===== config.mk =====
export PLATFORM = asap7
export DESIGN_NAME = fft4_sequencer_flat
export DESIGN_NICKNAME = d
export VERILOG_FILES = /design/src/rtl/fft4_if.sv /design/src/rtl/fft4_sequencer.sv /design/src/flat_wrapper.sv
export SDC_FILE = /design/constraint.sdc
export NUM_CORES = 1
export LEC_CHECK = 0
export BUFFER_PORTS_ARGS = -buffer_cell BUFx3_ASAP7_75t_R
export CAP_MARGIN = 25
export CORE_MARGIN = 3
export CORE_UTILIZATION = 50
export CORNER = WC
export DETAILED_ROUTE_END_ITERATION = 8
export PLACE_DENSITY = 0.69
export SLEW_MARGIN = 20
export SYNTH_ARGS = -nofsm -noshare
export SYNTH_HDL_FRONTEND = slang
export SYNTH_SLANG_ARGS = --single-unit

===== constraint.sdc =====
# times in ps, capacitances in fF
create_clock -name clk -period 840 [get_ports clk]
set_input_delay 168 -clock clk [delete_from_list [all_inputs] [get_ports clk]]
set_output_delay 168 -clock clk [all_outputs]
set_load 1 [all_outputs]

===== src/rtl/fft4_if.sv =====
// Streaming handshake bundle for the 4-point FFT sequencer.
// The slave side is the FFT block and the master side is the producer/consumer.
interface fft4_if;
  logic [7:0] in_data;
  logic       in_valid;
  logic       in_ready;
  logic [7:0] out_data;
  logic       out_valid;
  logic       out_ready;
  logic [1:0] out_index;

  modport master (
    output in_data, in_valid, out_ready,
    input  in_ready, out_data, out_valid, out_index
  );

  modport slave (
    input  in_data, in_valid, out_ready,
    output in_ready, out_data, out_valid, out_index
  );
endinterface


===== src/rtl/fft4_sequencer.sv =====
// Serial-in/serial-out 4-point radix-2 DIT FFT on packed complex nibbles.
// Frames are loaded, butterflied in two registered stages, then unloaded X0..X3.
module fft4_sequencer #(
  parameter bit SAT = 1'b0
) (
  input  logic   clk,
  input  logic   rst,
  input  logic   flush,
  fft4_if.slave  bus,
  output logic   busy,
  output logic   frame_done
);

  typedef enum logic [1:0] {LOAD, STAGE1, STAGE2, UNLOAD} state_t;

  state_t     state_reg;
  logic [1:0] n_reg;
  logic [1:0] k_reg;
  logic [7:0] x_reg [4];
  logic [7:0] e0_reg, e1_reg, o0_reg, o1_reg;
  logic [7:0] bin_reg [4];
  logic       in_ready_reg;
  logic       out_valid_reg;
  logic       frame_done_reg;
  logic [7:0] out_data_reg;
  logic [1:0] out_index_reg;

  logic [7:0] e0_next, e1_next, o0_next, o1_next;
  logic [7:0] bin_next [4];

  // Signed nibble add/subtract with either wrap-around or clamping to [-8,+7].
  function automatic logic [3:0] nib_op(input logic [3:0] a, input logic [3:0] b,
                                        input logic sub);
    logic signed [4:0] s;
    s = sub ? ($signed({a[3], a}) - $signed({b[3], b}))
            : ($signed({a[3], a}) + $signed({b[3], b}));
    if (SAT && (s > 5'sd7))
      return 4'b0111;
    if (SAT && (s < -5'sd8))
      return 4'b1000;
    return s[3:0];
  endfunction

  // Lane 1 is the real nibble [7:4], lane 0 the imaginary nibble [3:0].
  genvar gi;
  generate
    for (gi = 0; gi < 2; gi++) begin : g_lane
      assign e0_next[gi*4 +: 4]     = nib_op(x_reg[0][gi*4 +: 4], x_reg[2][gi*4 +: 4], 1'b0);
      assign e1_next[gi*4 +: 4]     = nib_op(x_reg[0][gi*4 +: 4], x_reg[2][gi*4 +: 4], 1'b1);
      assign o0_next[gi*4 +: 4]     = nib_op(x_reg[1][gi*4 +: 4], x_reg[3][gi*4 +: 4], 1'b0);
      assign o1_next[gi*4 +: 4]     = nib_op(x_reg[1][gi*4 +: 4], x_reg[3][gi*4 +: 4], 1'b1);
      assign bin_next[0][gi*4 +: 4] = nib_op(e0_reg[gi*4 +: 4], o0_reg[gi*4 +: 4], 1'b0);
      assign bin_next[2][gi*4 +: 4] = nib_op(e0_reg[gi*4 +: 4], o0_reg[gi*4 +: 4], 1'b1);
    end
  endgenerate

  // Odd bins use the -j twiddle, which swaps real and imaginary parts of O1.
  assign bin_next[1][7:4] = nib_op(e1_reg[7:4], o1_reg[3:0], 1'b0);
  assign bin_next[1][3:0] = nib_op(e1_reg[3:0], o1_reg[7:4], 1'b1);
  assign bin_next[3][7:4] = nib_op(e1_reg[7:4], o1_reg[3:0], 1'b1);
  assign bin_next[3][3:0] = nib_op(e1_reg[3:0], o1_reg[7:4], 1'b0);

  always_ff @(posedge clk or posedge rst) begin
    if (rst) begin
      state_reg      <= LOAD;
      n_reg          <= 2'd0;
      k_reg          <= 2'd0;
      e0_reg         <= 8'd0;
      e1_reg         <= 8'd0;
      o0_reg         <= 8'd0;
      o1_reg         <= 8'd0;
      in_ready_reg   <= 1'b1;
      out_valid_reg  <= 1'b0;
      frame_done_reg <= 1'b0;
      out_data_reg   <= 8'd0;
      out_index_reg  <= 2'd0;
      for (int i = 0; i < 4; i++) begin
        x_reg[i]   <= 8'd0;
        bin_reg[i] <= 8'd0;
      end
    end else if (flush) begin
      // Abort wins over any handshake seen on the same edge.
      state_reg      <= LOAD;
      n_reg          <= 2'd0;
      k_reg          <= 2'd0;
      in_ready_reg   <= 1'b1;
      out_valid_reg  <= 1'b0;
      frame_done_reg <= 1'b0;
      out_data_reg   <= 8'd0;
      out_index_reg  <= 2'd0;
    end else begin
      frame_done_reg <= 1'b0;
      case (state_reg)
        LOAD: begin
          if (bus.in_valid && in_ready_reg) begin
            x_reg[n_reg] <= bus.in_data;
            n_reg        <= n_reg + 2'd1;
            if (n_reg == 2'd3) begin
              state_reg    <= STAGE1;
              in_ready_reg <= 1'b0;
            end
          end
        end
        STAGE1: begin
          e0_reg    <= e0_next;
          e1_reg    <= e1_next;
          o0_reg    <= o0_next;
          o1_reg    <= o1_next;
          state_reg <= STAGE2;
        end
        STAGE2: begin
          for (int i = 0; i < 4; i++)
            bin_reg[i] <= bin_next[i];
          out_data_reg  <= bin_next[0];
          out_index_reg <= 2'd0;
          out_valid_reg <= 1'b1;
          k_reg         <= 2'd0;
          state_reg     <= UNLOAD;
        end
        UNLOAD: begin
          if (bus.out_ready) begin
            if (k_reg == 2'd3) begin
              state_reg      <= LOAD;
              k_reg          <= 2'd0;
              n_reg          <= 2'd0;
              in_ready_reg   <= 1'b1;
              out_valid_reg  <= 1'b0;
              out_data_reg   <= 8'd0;
              out_index_reg  <= 2'd0;
              frame_done_reg <= 1'b1;
            end else begin
              k_reg         <= k_reg + 2'd1;
              out_data_reg  <= bin_reg[k_reg + 2'd1];
              out_index_reg <= k_reg + 2'd1;
            end
          end
        end
        default: state_reg <= LOAD;
      endcase
    end
  end

  assign bus.in_ready  = in_ready_reg;
  assign bus.out_valid = out_valid_reg;
  assign bus.out_data  = out_data_reg;
  assign bus.out_index = out_index_reg;
  assign frame_done    = frame_done_reg;
  assign busy          = (state_reg != LOAD) || (n_reg != 2'd0);

endmodule


===== src/flat_wrapper.sv =====
// flat-port wrapper written by rule: the top's interface ports become plain ports
module fft4_sequencer_flat 
#(
  parameter bit SAT = 1'b0
)
  (clk, rst, flush, busy, frame_done, bus_in_data, bus_in_valid, bus_out_ready, bus_in_ready, bus_out_data, bus_out_valid, bus_out_index);
  fft4_if bus_i ();
  input  logic clk;
  input  logic rst;
  input  logic flush;
  output logic busy;
  output logic frame_done;
  input wire logic [$bits(bus_i.in_data)-1:0] bus_in_data;
  input wire logic [$bits(bus_i.in_valid)-1:0] bus_in_valid;
  input wire logic [$bits(bus_i.out_ready)-1:0] bus_out_ready;
  output wire logic [$bits(bus_i.in_ready)-1:0] bus_in_ready;
  output wire logic [$bits(bus_i.out_data)-1:0] bus_out_data;
  output wire logic [$bits(bus_i.out_valid)-1:0] bus_out_valid;
  output wire logic [$bits(bus_i.out_index)-1:0] bus_out_index;
  assign bus_i.in_data = bus_in_data;
  assign bus_i.in_valid = bus_in_valid;
  assign bus_i.out_ready = bus_out_ready;
  assign bus_in_ready = bus_i.in_ready;
  assign bus_out_data = bus_i.out_data;
  assign bus_out_valid = bus_i.out_valid;
  assign bus_out_index = bus_i.out_index;
  fft4_sequencer #(.SAT(SAT)) u_core (.clk(clk), .rst(rst), .flush(flush), .bus(bus_i), .busy(busy), .frame_done(frame_done));
endmodule

==> Word-level counts from Yosys, hierarchy flattened <==
Index checks and enable logic that the tools add are counted.
{ "word_totals": {"elab_cells": 105, "input_bits": 13, "ff_bits": 113} }
{ "op_classes": {"muxes": 37, "reduce_logical": 16, "addsub": 18, "eq_ne": 9, "order_cmp": 3, "bitwise_logic": 3} }
{ "op_table": {"columns": ["op", "count"], "rows": [
  ["$mux W8", 6],
  ["$add A4 B4 Y4", 8],
  ["$bwmux W32", 1],
  ["$sub A4 B4 Y4", 8],
  ["$mux W2", 10],
  ["$bmux W8 S2", 1],
  ["$demux W8 S2", 1],
  ["$pmux W8 S2", 1],
  ["$mux W1", 12],
  ["$ne A3 B2 Y1 const B", 3],
  ["$eq A2 B2 Y1 const B", 4],
  ["$pmux W2 S2", 2],
  ["$pmux W2 S4", 1],
  ["$reduce_and A4 Y1", 2],
  ["$ge A3 B3 Y1 const B", 2],
  ["$not A2 Y3", 2],
  ["$reduce_and A2 Y1", 3],
  ["$reduce_and A3 Y1", 2],
  ["$reduce_bool A3 Y1", 2],
  ["$reduce_and A5 Y1", 1],
  ["$add A2 B1 Y2 const B", 2],
  ["$pmux W1 S2", 2],
  ["$reduce_bool A2 Y1", 2],
  ["$lt A3 B1 Y1 const B", 1],
  ["other kinds (6)", 7]
]} }

==> Depth between registers and ports, before layout <==
Gate-level depths: netlist (run 1).
{ "depth": {"depth_word": 9, "depth_mapped": 9, "ltp_nobuf": 8} }

==> Worst setup path before layout (run 1) <==
Ideal clock, no wire load.
{ "synth_timing": {"path_type": "in2reg", "from": "input flush", "to": "register u_core.x_reg[0] in the netlist's numbering", "setup_ps": 34.6, "t_required_ps": 805.4, "t_arrival_ps": 410.3, "n_path_buf": 2, "slack_ps": 395.1, "stages": 6, "cell_sequence": "BUFx6f -> INVx2 -> AND5x2 -> BUFx3 -> AO21x1 -> OA21x2"} }
{ "synth_between": {"elab_chain_len": 2} }
{ "synth_rtl": {"columns": ["element", "line", "text"], "rows": [
  ["from (decl)", "flat_wrapper.sv:10", "input logic flush;"],
  ["$not A1 Y1 (no source line)", null, null],
  ["$reduce_and A3 Y1 (no source line)", null, null],
  ["to (signal, indexed assignment)", "fft4_sequencer.sv:96", "x_reg[n_reg] <= bus.in_data;"],
  ["to (decl)", "fft4_sequencer.sv:19", "logic [7:0] x_reg [4];"]
]} }
No other way between the ends.
A chain may end at the register's enable or synchronous reset.

==> results of run 1 <==
[cells in the mapped netlist]
| cell type | instances | area [um^2] |
|---|---|---|
| AND2x2 | 27 | 2.36 |
| AND3x1 | 8 | 0.700 |
| AND4x1 | 2 | 0.204 |
| AND5x2 | 1 | 0.292 |
| AO211x2 | 1 | 0.233 |
| AO21x1 | 48 | 4.20 |
| AO21x2 | 1 | 0.102 |
| AO221x1 | 2 | 0.292 |
| AO32x1 | 3 | 0.350 |
| AOI211x1 | 4 | 0.700 |
| AOI21x1 | 11 | 1.28 |
| AOI22x1 | 2 | 0.292 |
| BUFx2 | 19 | 1.39 |
| BUFx3 | 8 | 0.700 |
| BUFx6f | 2 | 0.292 |
| DFFASRHQNx1 | 99 | 37.5 |
| FAx1 | 30 | 6.12 |
| INVx1 | 72 | 3.15 |
| INVx2 | 2 | 0.117 |
| NAND2x1 | 53 | 4.64 |
| NOR2x1 | 15 | 1.31 |
| OA211x2 | 5 | 0.583 |
| OA21x2 | 80 | 8.16 |
| OA22x2 | 2 | 0.292 |
| OA31x2 | 5 | 1.09 |
| OAI21x1 | 7 | 0.816 |
| OAI22x1 | 1 | 0.146 |
| OR2x2 | 14 | 1.22 |
| OR3x1 | 6 | 0.525 |
| OR3x2 | 1 | 0.102 |
| OR4x1 | 2 | 0.204 |
| TIEHIx1 | 1 | 0.0437 |
| XNOR2x2 | 18 | 2.89 |
| XOR2x2 | 14 | 2.25 |
[routing by layer]
metal	global-route usage	vias to the layer above	wire length, um
M6	0	0	0
M2	0.121	3033	601
M5	0.0130	0	29
M3	0.101	272	734
M4	0.0152	30	138
M1	-	1886	-
M7	0	-	0
[final timing paths]
kind | end | slack [ps] | cells after the start
worst max-delay path | bus_out_index[0] | 215 | 2
worst min-delay path | u_core.bus.out_valid$_DFFE_PP0P_ | 82 | 1
worst max register to register | u_core.e0_reg[6]$_DFFE_PP0P_ | 327 | 5
worst min register to register | u_core.bus.out_valid$_DFFE_PP0P_ | 82 | 1
max in group asynchronous | u_core.bin_reg[23]$_DFFE_PP0P_ | 570 | 3
min in group asynchronous | u_core.bus.out_data[7]$_DFFE_PP0P_ | 88 | 2
[cell families (layout without fill, tap and decap cells)]
group | after synthesis | count (layout) | synth area share
buffers and inverters | 103 | 120 | 0.0667
AO/OA/AOI/OAI | 172 | 172 | 0.219
adder cells (fa/ha/maj) | 30 | 30 | 0.0724
other | 1 | 99 | 0.000517
XOR/XNOR | 32 | 32 | 0.0607
flip-flops | 99 | 99 | 0.444
AND/OR/NAND/NOR | 129 | 129 | 0.137
[cell type report]
| type | instances | share of cell area |
|---|---|---|
| sequential | 99 | 0.400 |
| timing repair buffer | 30 | 0.0278 |
| tie | 99 | 0.0462 |
| clock buffer | 16 | 0.0202 |
| multi-input combinational | 363 | 0.441 |
| tap | 94 | 0.0292 |
| inverter | 74 | 0.0353 |
[stage by stage]
stage / setup slack [ps] / area [um^2] / instances
3_3_place_gp: 315 / 91.9 / 759
6_report: 215 / 93.8 / 775
2_1_floorplan: 68.7 / 88.9 / 664
5_1_grt: 192 / 93.8 / 775
4_1_cts: 212 / 93.8 / 775
3_5_place_dp: 307 / 91.9 / 759
[power breakdown]
part / internal (uW) / switching (uW) / total, uW
combinational: 205 / 151 / 357
sequential: 182 / 55.2 / 238
clock: 31.8 / 34.0 / 65.9
[cells in the final DEF (no fill, tap or decap), drive strengths merged, types with 8 or more instances in the layout]
cell       count
XNOR2         18
TIEHI         99
OA21          80
AOI21         11
FA            30
BUF           46
AND2          27
AND3           8
AO21          49
INV           74
XOR2          14
OR2           14
NOR2          15
NAND2         53
DFFASRHQN     99
==> results by group, run 1 <==
Worst setup path
  – Worst Setup End Kind: primary output
  – Crit-path max cell delay: approximately 170 ps
  – CP cell instances: INVx1 -> BUFx3
  – Crit Path Max Fanout: 16
  – RR Startpoint: u_core.state_reg[1]$_DFFE_PP0P_
  – Setup Crit Path Kind: flip-flop to primary output
  – Critical Path AT: ~460 ps
  – Critical path origin: u_core.k_reg[0]$_DFFE_PP0P_
  – Critical Path Start Type: flip-flop
  – Required @ worst endpoint: roughly 670 ps
  – CP bufs+invs: 2
  – Slowest CP cell: DFFASRHQNx1
  – Crit path max-delay family: buffers and inverters

Floorplanning
  – Die X: roughly 19 um
  – Die area: approximately 360 um^2
  – Ports: 27
  – Initial Util: 0.514
  – Core Footprint: 164 um^2
  – Chip height: roughly 19 um
  – Row cnt: 47

Power and ir drop
  – Power per cell area: slightly above 7000 nW/um^2
  – Design Power: approximately 660 uW
  – Peak VDD IR: roughly 1600 uV
  – Leak pwr: ~0.8 uW

Status
  – Status: complete, no violations

Clocking
  – Reg clk slew, reported paths: 41 ps
  – Sink Count: 99
  – Post-CTS Hold Buffers: 0
  – Root Driver: BUFx4
  – H-tree lvl count: 3
  – # Post-CTS Setup Buffers: 0
  – Clock latency on the worst-skew pair: 96 ps
  – Post-CTS resize count: 0
  – CTS tree: done
  – Total CTS buffers: 9
  – Clk buf depth: 2

Timing
  – Maximum clock frequency: approximately 1.6 GHz
  – Final min period: between 600 and 700 ps
  – Total Neg Setup Slack: 0 ps
  – Final setup fails: 0
  – Clock Skews: 6.74 ps
  – Hold WS: between 80 and 90 ps
  – Max Slew Vio Count: 0
  – Slew margin rel.: 0.288
  – Final Hold Fails: 0
  – Least-Margin Pin Slew: around 230 ps
  – RSZ-0062 raised after global routing: no
  – Final Cycle Share: 0.744

Finish
  – Area delta synth->final: 10.9%
  – Share of cells above drive strength 1: 0.320
  – Area of the multi-input gates: 41.4 um^2
  – Post-Route Utilization: 0.570
  – Layout fillers: 867
  – Nets: 719
  – Largest register FFs: 32
  – Sequential cell area: 37.5 um^2
  – Ant diodes: 0

Synth
  – Gate Count Post-Synth: ~570
  – Syn avg cell area: between 0.1 and 0.15 um^2
  – Sequential share of the synthesized area: 0.444
  – Unique masters post-synth: 34
  – Register bit total from synthesis: approximately 100
  – Yosys synthesis warning count: 1
  – Mapped Area: between 80 and 90 um^2

Global route
  – Largest net degree at the start of global routing: 70
  – Gr ovfl total: 0
  – Total GRT Usage: 0.0515
  – Vias in the first global route: 4787
  – First-pass GRT wire length: roughly 2500 um

Placement
  – PortBufs: 26
  – DP Wirelength: 1140 um
  – Routability cong.: 0.548

Detailed routing
  – ANT nets after route: 0
  – Via-per-instance ratio: between 6 and 7
  – Vias post-DR: 5221
  – WL/cell: ~1.9 um
  – First-pass DRT Iterations: 4
  – Drc violations: 0
  – Wirelength, routed: 1500 um
  – Initial DRC count: between 100 and 150

Run
  – Max cap viols: 0

Hold path
  – Hold crit path type: flip-flop to flip-flop
  – Worst min-delay path startpoint: u_core.bus.out_valid$_DFFE_PP0P_
(Power assumes the default switching activity.)
==> run 2: changes to the inputs <==
==> constraint.sdc (replaced) <==
# times in ps, capacitances in fF
create_clock -name clk -period 640 [get_ports clk]
set_input_delay 128 -clock clk [delete_from_list [all_inputs] [get_ports clk]]
set_output_delay 128 -clock clk [all_outputs]
set_load 1 [all_outputs]
==> run 2 against run 1 <==
Against the previous run: count of clock-buffer cells in the layout fell by 3; clock power rose by 25%; hold slack got worse by 33 ps; final area barely moved; sequential share of layout area barely moved; critical path depth did not move; total power rose by 30%.
==> results by group, run 2 (synthesized netlist as in run 1, its figures left out) <==
Status
  – Status: complete, no violations

Floorplanning
  – Row cnt: 47
  – Ports: 27
  – Initial Util: 0.514
  – Die area: approximately 360 um^2
  – Die X: about 19 um
  – Core Footprint: between 150 and 200 um^2
  – Chip height: 19.0 um

Worst setup path
  – Required @ worst endpoint: 512 ps
  – Worst Setup End Kind: primary output
  – CP cell instances: INVx1 -> BUFx3
  – Slowest CP cell: DFFASRHQNx1
  – Crit Path Max Fanout: 13
  – Critical Path Start Type: flip-flop
  – Critical Path AT: roughly 400 ps
  – CP bufs+invs: 2
  – Crit path max-delay family: buffers and inverters
  – Crit-path max cell delay: ~140 ps
  – Setup Crit Path Kind: flip-flop to primary output

Finish
  – Area delta synth->final: 10.9%
  – Nets: 721
  – Post-Layout Cell Count: around 780
  – Design area: around 94 um^2
  – Share of cells above drive strength 1: 0.322
  – Most frequent cells in the layout: DFFASRHQNx1, TIEHIx1, OA21x2
  – Ant diodes: 0
  – Largest register FFs: 32

Global route
  – Total GRT Usage: 0.0506
  – Vias in the first global route: 4801
  – First-pass GRT wire length: between 2000 and 2500 um
  – Gr ovfl total: 0
  – Largest net degree at the start of global routing: 45

Detailed routing
  – Drc violations: 0
  – Via-per-instance ratio: roughly 6.5
  – Vias post-DR: around 5000
  – Initial DRC count: between 100 and 150
  – Wirelength, routed: ~1500 um
  – ANT nets after route: 0
  – WL/cell: about 1.9 um
  – First-pass DRT Iterations: 4

Clocking
  – Root Driver: BUFx4
  – Clk buf depth: 2
  – Reg clk slew, reported paths: 42 ps
  – Clock latency on the worst-skew pair: 97 ps
  – Post-CTS resize count: 0
  – Sink Count: between 90 and 100
  – H-tree lvl count: 3
  – # Post-CTS Setup Buffers: 0
  – Post-CTS Hold Buffers: 0
  – Total CTS buffers: 9
  – CTS tree: done

Timing
  – Least-Margin Pin Slew: roughly 220 ps
  – Slew margin rel.: 0.306
  – Final min period: approximately 530 ps
  – Maximum clock frequency: ~1.9 GHz
  – Clock Skews: around 7.1 ps
  – Total Neg Setup Slack: 0 ps
  – Final Hold Fails: 0
  – RSZ-0062 raised after global routing: no
  – Max Slew Vio Count: 0
  – Final setup fails: 0
  – Final Cycle Share: 0.820

Placement
  – Dpl cell area: slightly above 90 um^2
  – Routability cong.: about 0.55
  – Placed cells: between 700 and 800
  – DP Wirelength: roughly 1200 um
  – PortBufs: 26

Power and ir drop
  – Design Power: approximately 860 uW
  – Peak VDD IR: 2220 uV
  – Power per cell area: about 9200 nW/um^2
  – Leak pwr: 0.802 uW

Hold path
  – Hold crit path type: primary input to asynchronous set/reset pin

Run
  – Max cap viols: 0
-- run 2: changes by cell type in the layout (fill, tap and decap cells not counted) --
| cell | previous run | this run |
|---|---|---|
| INVx4 | 1 | 2 |
| BUFx2 | 6 | 4 |
| INVx3 | 0 | 2 |
| BUFx10 | 2 | 1 |
| BUFx3 | 26 | 28 |
-- run 2: layout make-up --
cell class,instances,area (um^2)
tap,94,2.74
timing repair buffer,32,2.78
sequential,99,37.5
clock buffer,13,1.55
multi-input combinational,363,41.4
inverter,74,3.31
fill,869,70.6
tie,99,4.33
clock inverter,3,0.233
-- run 2: path summary, 6_finish.rpt --
path | depth (start not counted) | from | end | slack, ps
setup / recovery | 2 | u_core.k_reg[0]$_DFFE_PP0P_ | bus_out_index[0] | 115
hold / removal | 2 | rst | u_core.bus.out_data[7]$_DFFE_PP0P_ | 49
setup reg to reg | 5 | u_core.state_reg[1]$_DFFE_PP0P_ | u_core.e1_reg[6]$_DFFE_PP0P_ | 140
hold reg to reg | 1 | u_core.bus.out_valid$_DFFE_PP0P_ | u_core.bus.out_valid$_DFFE_PP0P_ | 82
max in group asynchronous | 3 | rst | u_core.o1_reg[7]$_DFFE_PP0P_ | 398
min in group clk | 2 | bus_out_ready | u_core.frame_done$_DFF_PP0_ | 57
-- run 2: per-layer routing --
layer,wire length [um],vias up,GRT usage
M7,0,-,0
M6,0,0,0
M5,27,0,0.0129
M4,126,23,0.0158
M3,726,229,0.0994
M2,587,2870,0.118
M1,-,1890,-
-- run 2: worst reg2reg max path: stages, from the launching register on --
cell	delay (ps)
DFFASRHQNx1	148
INVx1	76
OR3x1	74
BUFx3	89
OR2x2	57
OA21x2	31
-- run 2: metrics by stage --
step                      hold WS, ps  worst slack (ps)   util
after floorplan                  79.4               209      -
after global placement           82.3               152  0.560
after detailed placement         83.3               147  0.560
after CTS                        53.1               112  0.571
after global routing             48.3              95.9  0.571
final                            49.1               115  0.571
-- run 2: power by group --
part / leakage (uW) / switching (uW) / internal, uW
logic: 0.527 / 196 / 269
clock network: 0.0302 / 46.5 / 36.0
registers: 0.244 / 72.3 / 239
total: 0.802 / 314 / 545
==> run 3: changes to the inputs <==
--- a/config.mk
+++ b/config.mk
@@ -5,13 +5,14 @@
 export SDC_FILE = /design/constraint.sdc
 export NUM_CORES = 1
 export LEC_CHECK = 0
+export ABC_AREA = 1
 export BUFFER_PORTS_ARGS = -buffer_cell BUFx3_ASAP7_75t_R
 export CAP_MARGIN = 25
 export CORE_MARGIN = 3
 export CORE_UTILIZATION = 50
 export CORNER = WC
 export DETAILED_ROUTE_END_ITERATION = 8
-export PLACE_DENSITY = 0.69
+export PLACE_DENSITY = 0.72
 export SLEW_MARGIN = 20
 export SYNTH_ARGS = -nofsm -noshare
 export SYNTH_HDL_FRONTEND = slang
==> constraint.sdc (replaced) <==
# times in ps, capacitances in fF
create_clock -name clk -period 460 [get_ports clk]
set_input_delay 92 -clock clk [delete_from_list [all_inputs] [get_ports clk]]
set_output_delay 92 -clock clk [all_outputs]
set_load 1 [all_outputs]
==> run 3 against run 2 <==
Against the previous run: critical path depth increased by 1; die area fell by 1.2%; global-route usage is 0.070 points higher; hold slack lost 31 ps; critical path type unchanged; critical endpoint is now busy; largest cell class unchanged.
==> results by group, run 3 <==
Global route
  – Gr ovfl total: 0
  – Largest net degree at the start of global routing: 48
  – M2 Track Usage GR: 0.113
  – First-pass GRT wire length: ~2400 um
  – Total GRT Usage: 0.0513
  – M3 usage: 0.106
  – Gr busiest metal: M2
  – M4 Use GR: 0.0136
  – Vias in the first global route: 4762

Floorplanning
  – Row cnt: 46
  – Ports: 27
  – Initial Util: 0.521
  – Die X: approximately 19 um
  – Die area: 357 um^2
  – Chip height: approximately 19 um
  – Core Footprint: 160 um^2

Detailed routing
  – Drc violations: 0
  – First-pass DRT Iterations: 3
  – Vias post-DR: 4931
  – Via-per-instance ratio: around 6.3
  – ANT nets after route: 0
  – Wirelength, routed: approximately 1500 um
  – Initial DRC count: between 100 and 150
  – WL/cell: between 1.5 and 2 um

Placement
  – Placed cells: between 700 and 800
  – Pre-CTS setup slack: between 30 and 40 ps
  – Routability cong.: 0.569
  – PortBufs: 26
  – DP Wirelength: between 1000 and 1500 um

Worst setup path
  – Reg2reg path depth: 6
  – RR Startpoint: u_core.e1_reg[4]$_DFFE_PP0P_
  – Critical Path Start Type: flip-flop
  – CP Depth: 3
  – Crit-path max cell delay: 137 ps
  – CP cell instances: INVx4 -> OR3x1 -> BUFx3
  – CP bufs+invs: 2
  – Crit path max-delay family: flip-flops
  – Worst setup path end: busy
  – Critical path origin: u_core.state_reg[1]$_DFFE_PP0P_
  – RR Endpoint: u_core.bin_reg[14]$_DFFE_PP0P_
  – Setup Crit Path Kind: flip-flop to primary output
  – Critical Path AT: 351 ps
  – Crit Path Max Fanout: 5
  – Required @ worst endpoint: approximately 370 ps
  – Worst Setup End Kind: primary output
  – R2R setup slack: around 28 ps
  – Slowest CP cell: DFFASRHQNx1

Timing
  – Total Neg Setup Slack: 0 ps
  – Final Hold Fails: 0
  – Slew margin rel.: 0.420
  – Clock Skews: between 7 and 8 ps
  – Maximum clock frequency: approximately 2.3 GHz
  – Least-Margin Pin Slew: approximately 190 ps
  – Final setup fails: 0
  – RSZ-0062 raised after global routing: no
  – Final Cycle Share: 0.963
  – PnR worst setup slack: between 15 and 20 ps
  – Final min period: 443 ps
  – Max Slew Vio Count: 0

Hold path
  – Hold crit path type: primary input to asynchronous set/reset pin

Synth
  – Area leader, netlist: DFFASRHQNx1
  – Mapped Area: 83.1 um^2
  – Yosys synthesis warning count: 1
  – Unique masters post-synth: 31
  – Area contributors post-synth: DFFASRHQNx1, NOR2x1, AO21x1
  – Synth top area share: 0.451
  – Gate Count Post-Synth: roughly 560
  – Most common cell in the netlist: DFFASRHQNx1
  – Syn avg cell area: between 0.1 and 0.15 um^2
  – Post-synth top flop: DFFASRHQNx1
  – Register bit total from synthesis: 99
  – Async set-or-reset flop fraction in the synthesized netlist: 1.00
  – Synth top cells by count: DFFASRHQNx1, NOR2x1, AO21x1, INVx1, NAND2x1
  – Sequential share of the synthesized area: 0.451

Power and ir drop
  – Leak pwr: roughly 0.79 uW
  – Peak VDD IR: about 3000 uV
  – Power per cell area: 12400 nW/um^2

Finish
  – Post-Layout Cell Count: slightly below 800
  – Layout fillers: 837
  – Post-Route Utilization: 0.586
  – Ant diodes: 0
  – Share of cells above drive strength 1: 0.192
  – Area delta synth->final: 12.5%
  – Largest register FFs: 32
  – Nets: approximately 730
  – Most frequent cells in the layout: DFFASRHQNx1, TIEHIx1, NOR2x1

Clocking
  – Root Driver: BUFx4
  – Reg clk slew, reported paths: 43 ps
  – Total CTS buffers: 9
  – Clk buf depth: 2
  – H-tree lvl count: 3
  – Clock latency on the worst-skew pair: 98 ps
  – Post-CTS resize count: 0
  – Sink Count: slightly below 100
  – CTS tree: done

Status
  – Status: complete, no violations

Run
  – Max cap viols: 0
==> run 3: changes by cell type after synthesis, moves of 13 or more <==
cell     before  now
NAND2x1      53   32
OAI21x1       7   21
OR2x2        14    1
NOR2x1       15   85
AND2x2       27   10
AO21x1       48   78
OA21x2       80    8
==> run 3: through the flow <==
| stage | power [uW] | area (um^2) | hold slack (ps) |
|---|---|---|---|
| after floorplan | 961 | 87.4 | 79.2 |
| after global placement | 1040 | 91.5 | 82.8 |
| after detailed placement | 1050 | 91.5 | 83.5 |
| after CTS | 1160 | 93.3 | 17.2 |
| after global routing | 1210 | 93.5 | 13.8 |
| final | 1160 | 93.5 | 17.6 |
==> run 3: worst reg2reg max path, stage by stage, from the launching register on <==
cell and delay, ps:
DFFASRHQNx1 146, NAND2x1 54, FAx1 36, INVx1 31
FAx1 87, NOR2x1 25, AO21x1 27
==> run 3: cell type report <==
cell class	instances	area, um^2	area share
sequential	99	37.5	0.401
clock buffer	12	1.40	0.0150
multi-input combinational	351	39.4	0.421
timing repair buffer	45	3.88	0.0415
tie	99	4.33	0.0463
clock inverter	4	0.379	0.00405
inverter	84	3.94	0.0421
tap	92	2.68	0.0287
==> run 3: kinds of logic (layout without fill, tap and decap cells) <==
kind of cell | after synthesis | after routing | share of synthesized area
compound gates | 133 | 133 | 0.163
simple gates | 156 | 156 | 0.175
other cells | 1 | 99 | 0.000526
buf+inv | 106 | 145 | 0.0742
fa+ha+maj | 30 | 30 | 0.0737
flops | 99 | 99 | 0.451
xor+xnor | 32 | 32 | 0.0617
==> run 3: repair_timing <==
| item | in CTS | in global routing |
|---|---|---|
| endpoints found under the setup margin | 1 | 1 |
| setup buffers | 1 | 3 |
| hold buffers | 0 | 0 |
==> run 3: how the worst min path moves through the flow <==
stage / slack, ps / to / from
floorplan: 79 / u_core.x_reg[17]$_DFFE_PP0P_ / u_core.x_reg[17]$_DFFE_PP0P_
global placement: 83 / u_core.x_reg[21]$_DFFE_PP0P_ / u_core.x_reg[21]$_DFFE_PP0P_
detailed placement: 84 / u_core.x_reg[21]$_DFFE_PP0P_ / u_core.x_reg[21]$_DFFE_PP0P_
CTS: 17 / u_core.x_reg[23]$_DFFE_PP0P_ / bus_in_data[7]
global route: 14 / u_core.x_reg[25]$_DFFE_PP0P_ / bus_in_data[1]
finish: 18 / u_core.x_reg[14]$_DFFE_PP0P_ / rst
==> run 3: where the power goes <==
| part | switching (uW) | internal [uW] | total [uW] |
|---|---|---|---|
| sequential | 89.5 | 324 | 413 |
| clock | 67.9 | 47.7 | 116 |
| combinational | 307 | 324 | 631 |
==> run 3: metal layers <==
layer  wire length [um]  vias up
M1                    -     1838
M7                    0        -
M5                   36        0
M4                  109       31
M6                    0        0
M3                  778      211
M2                  549     2851
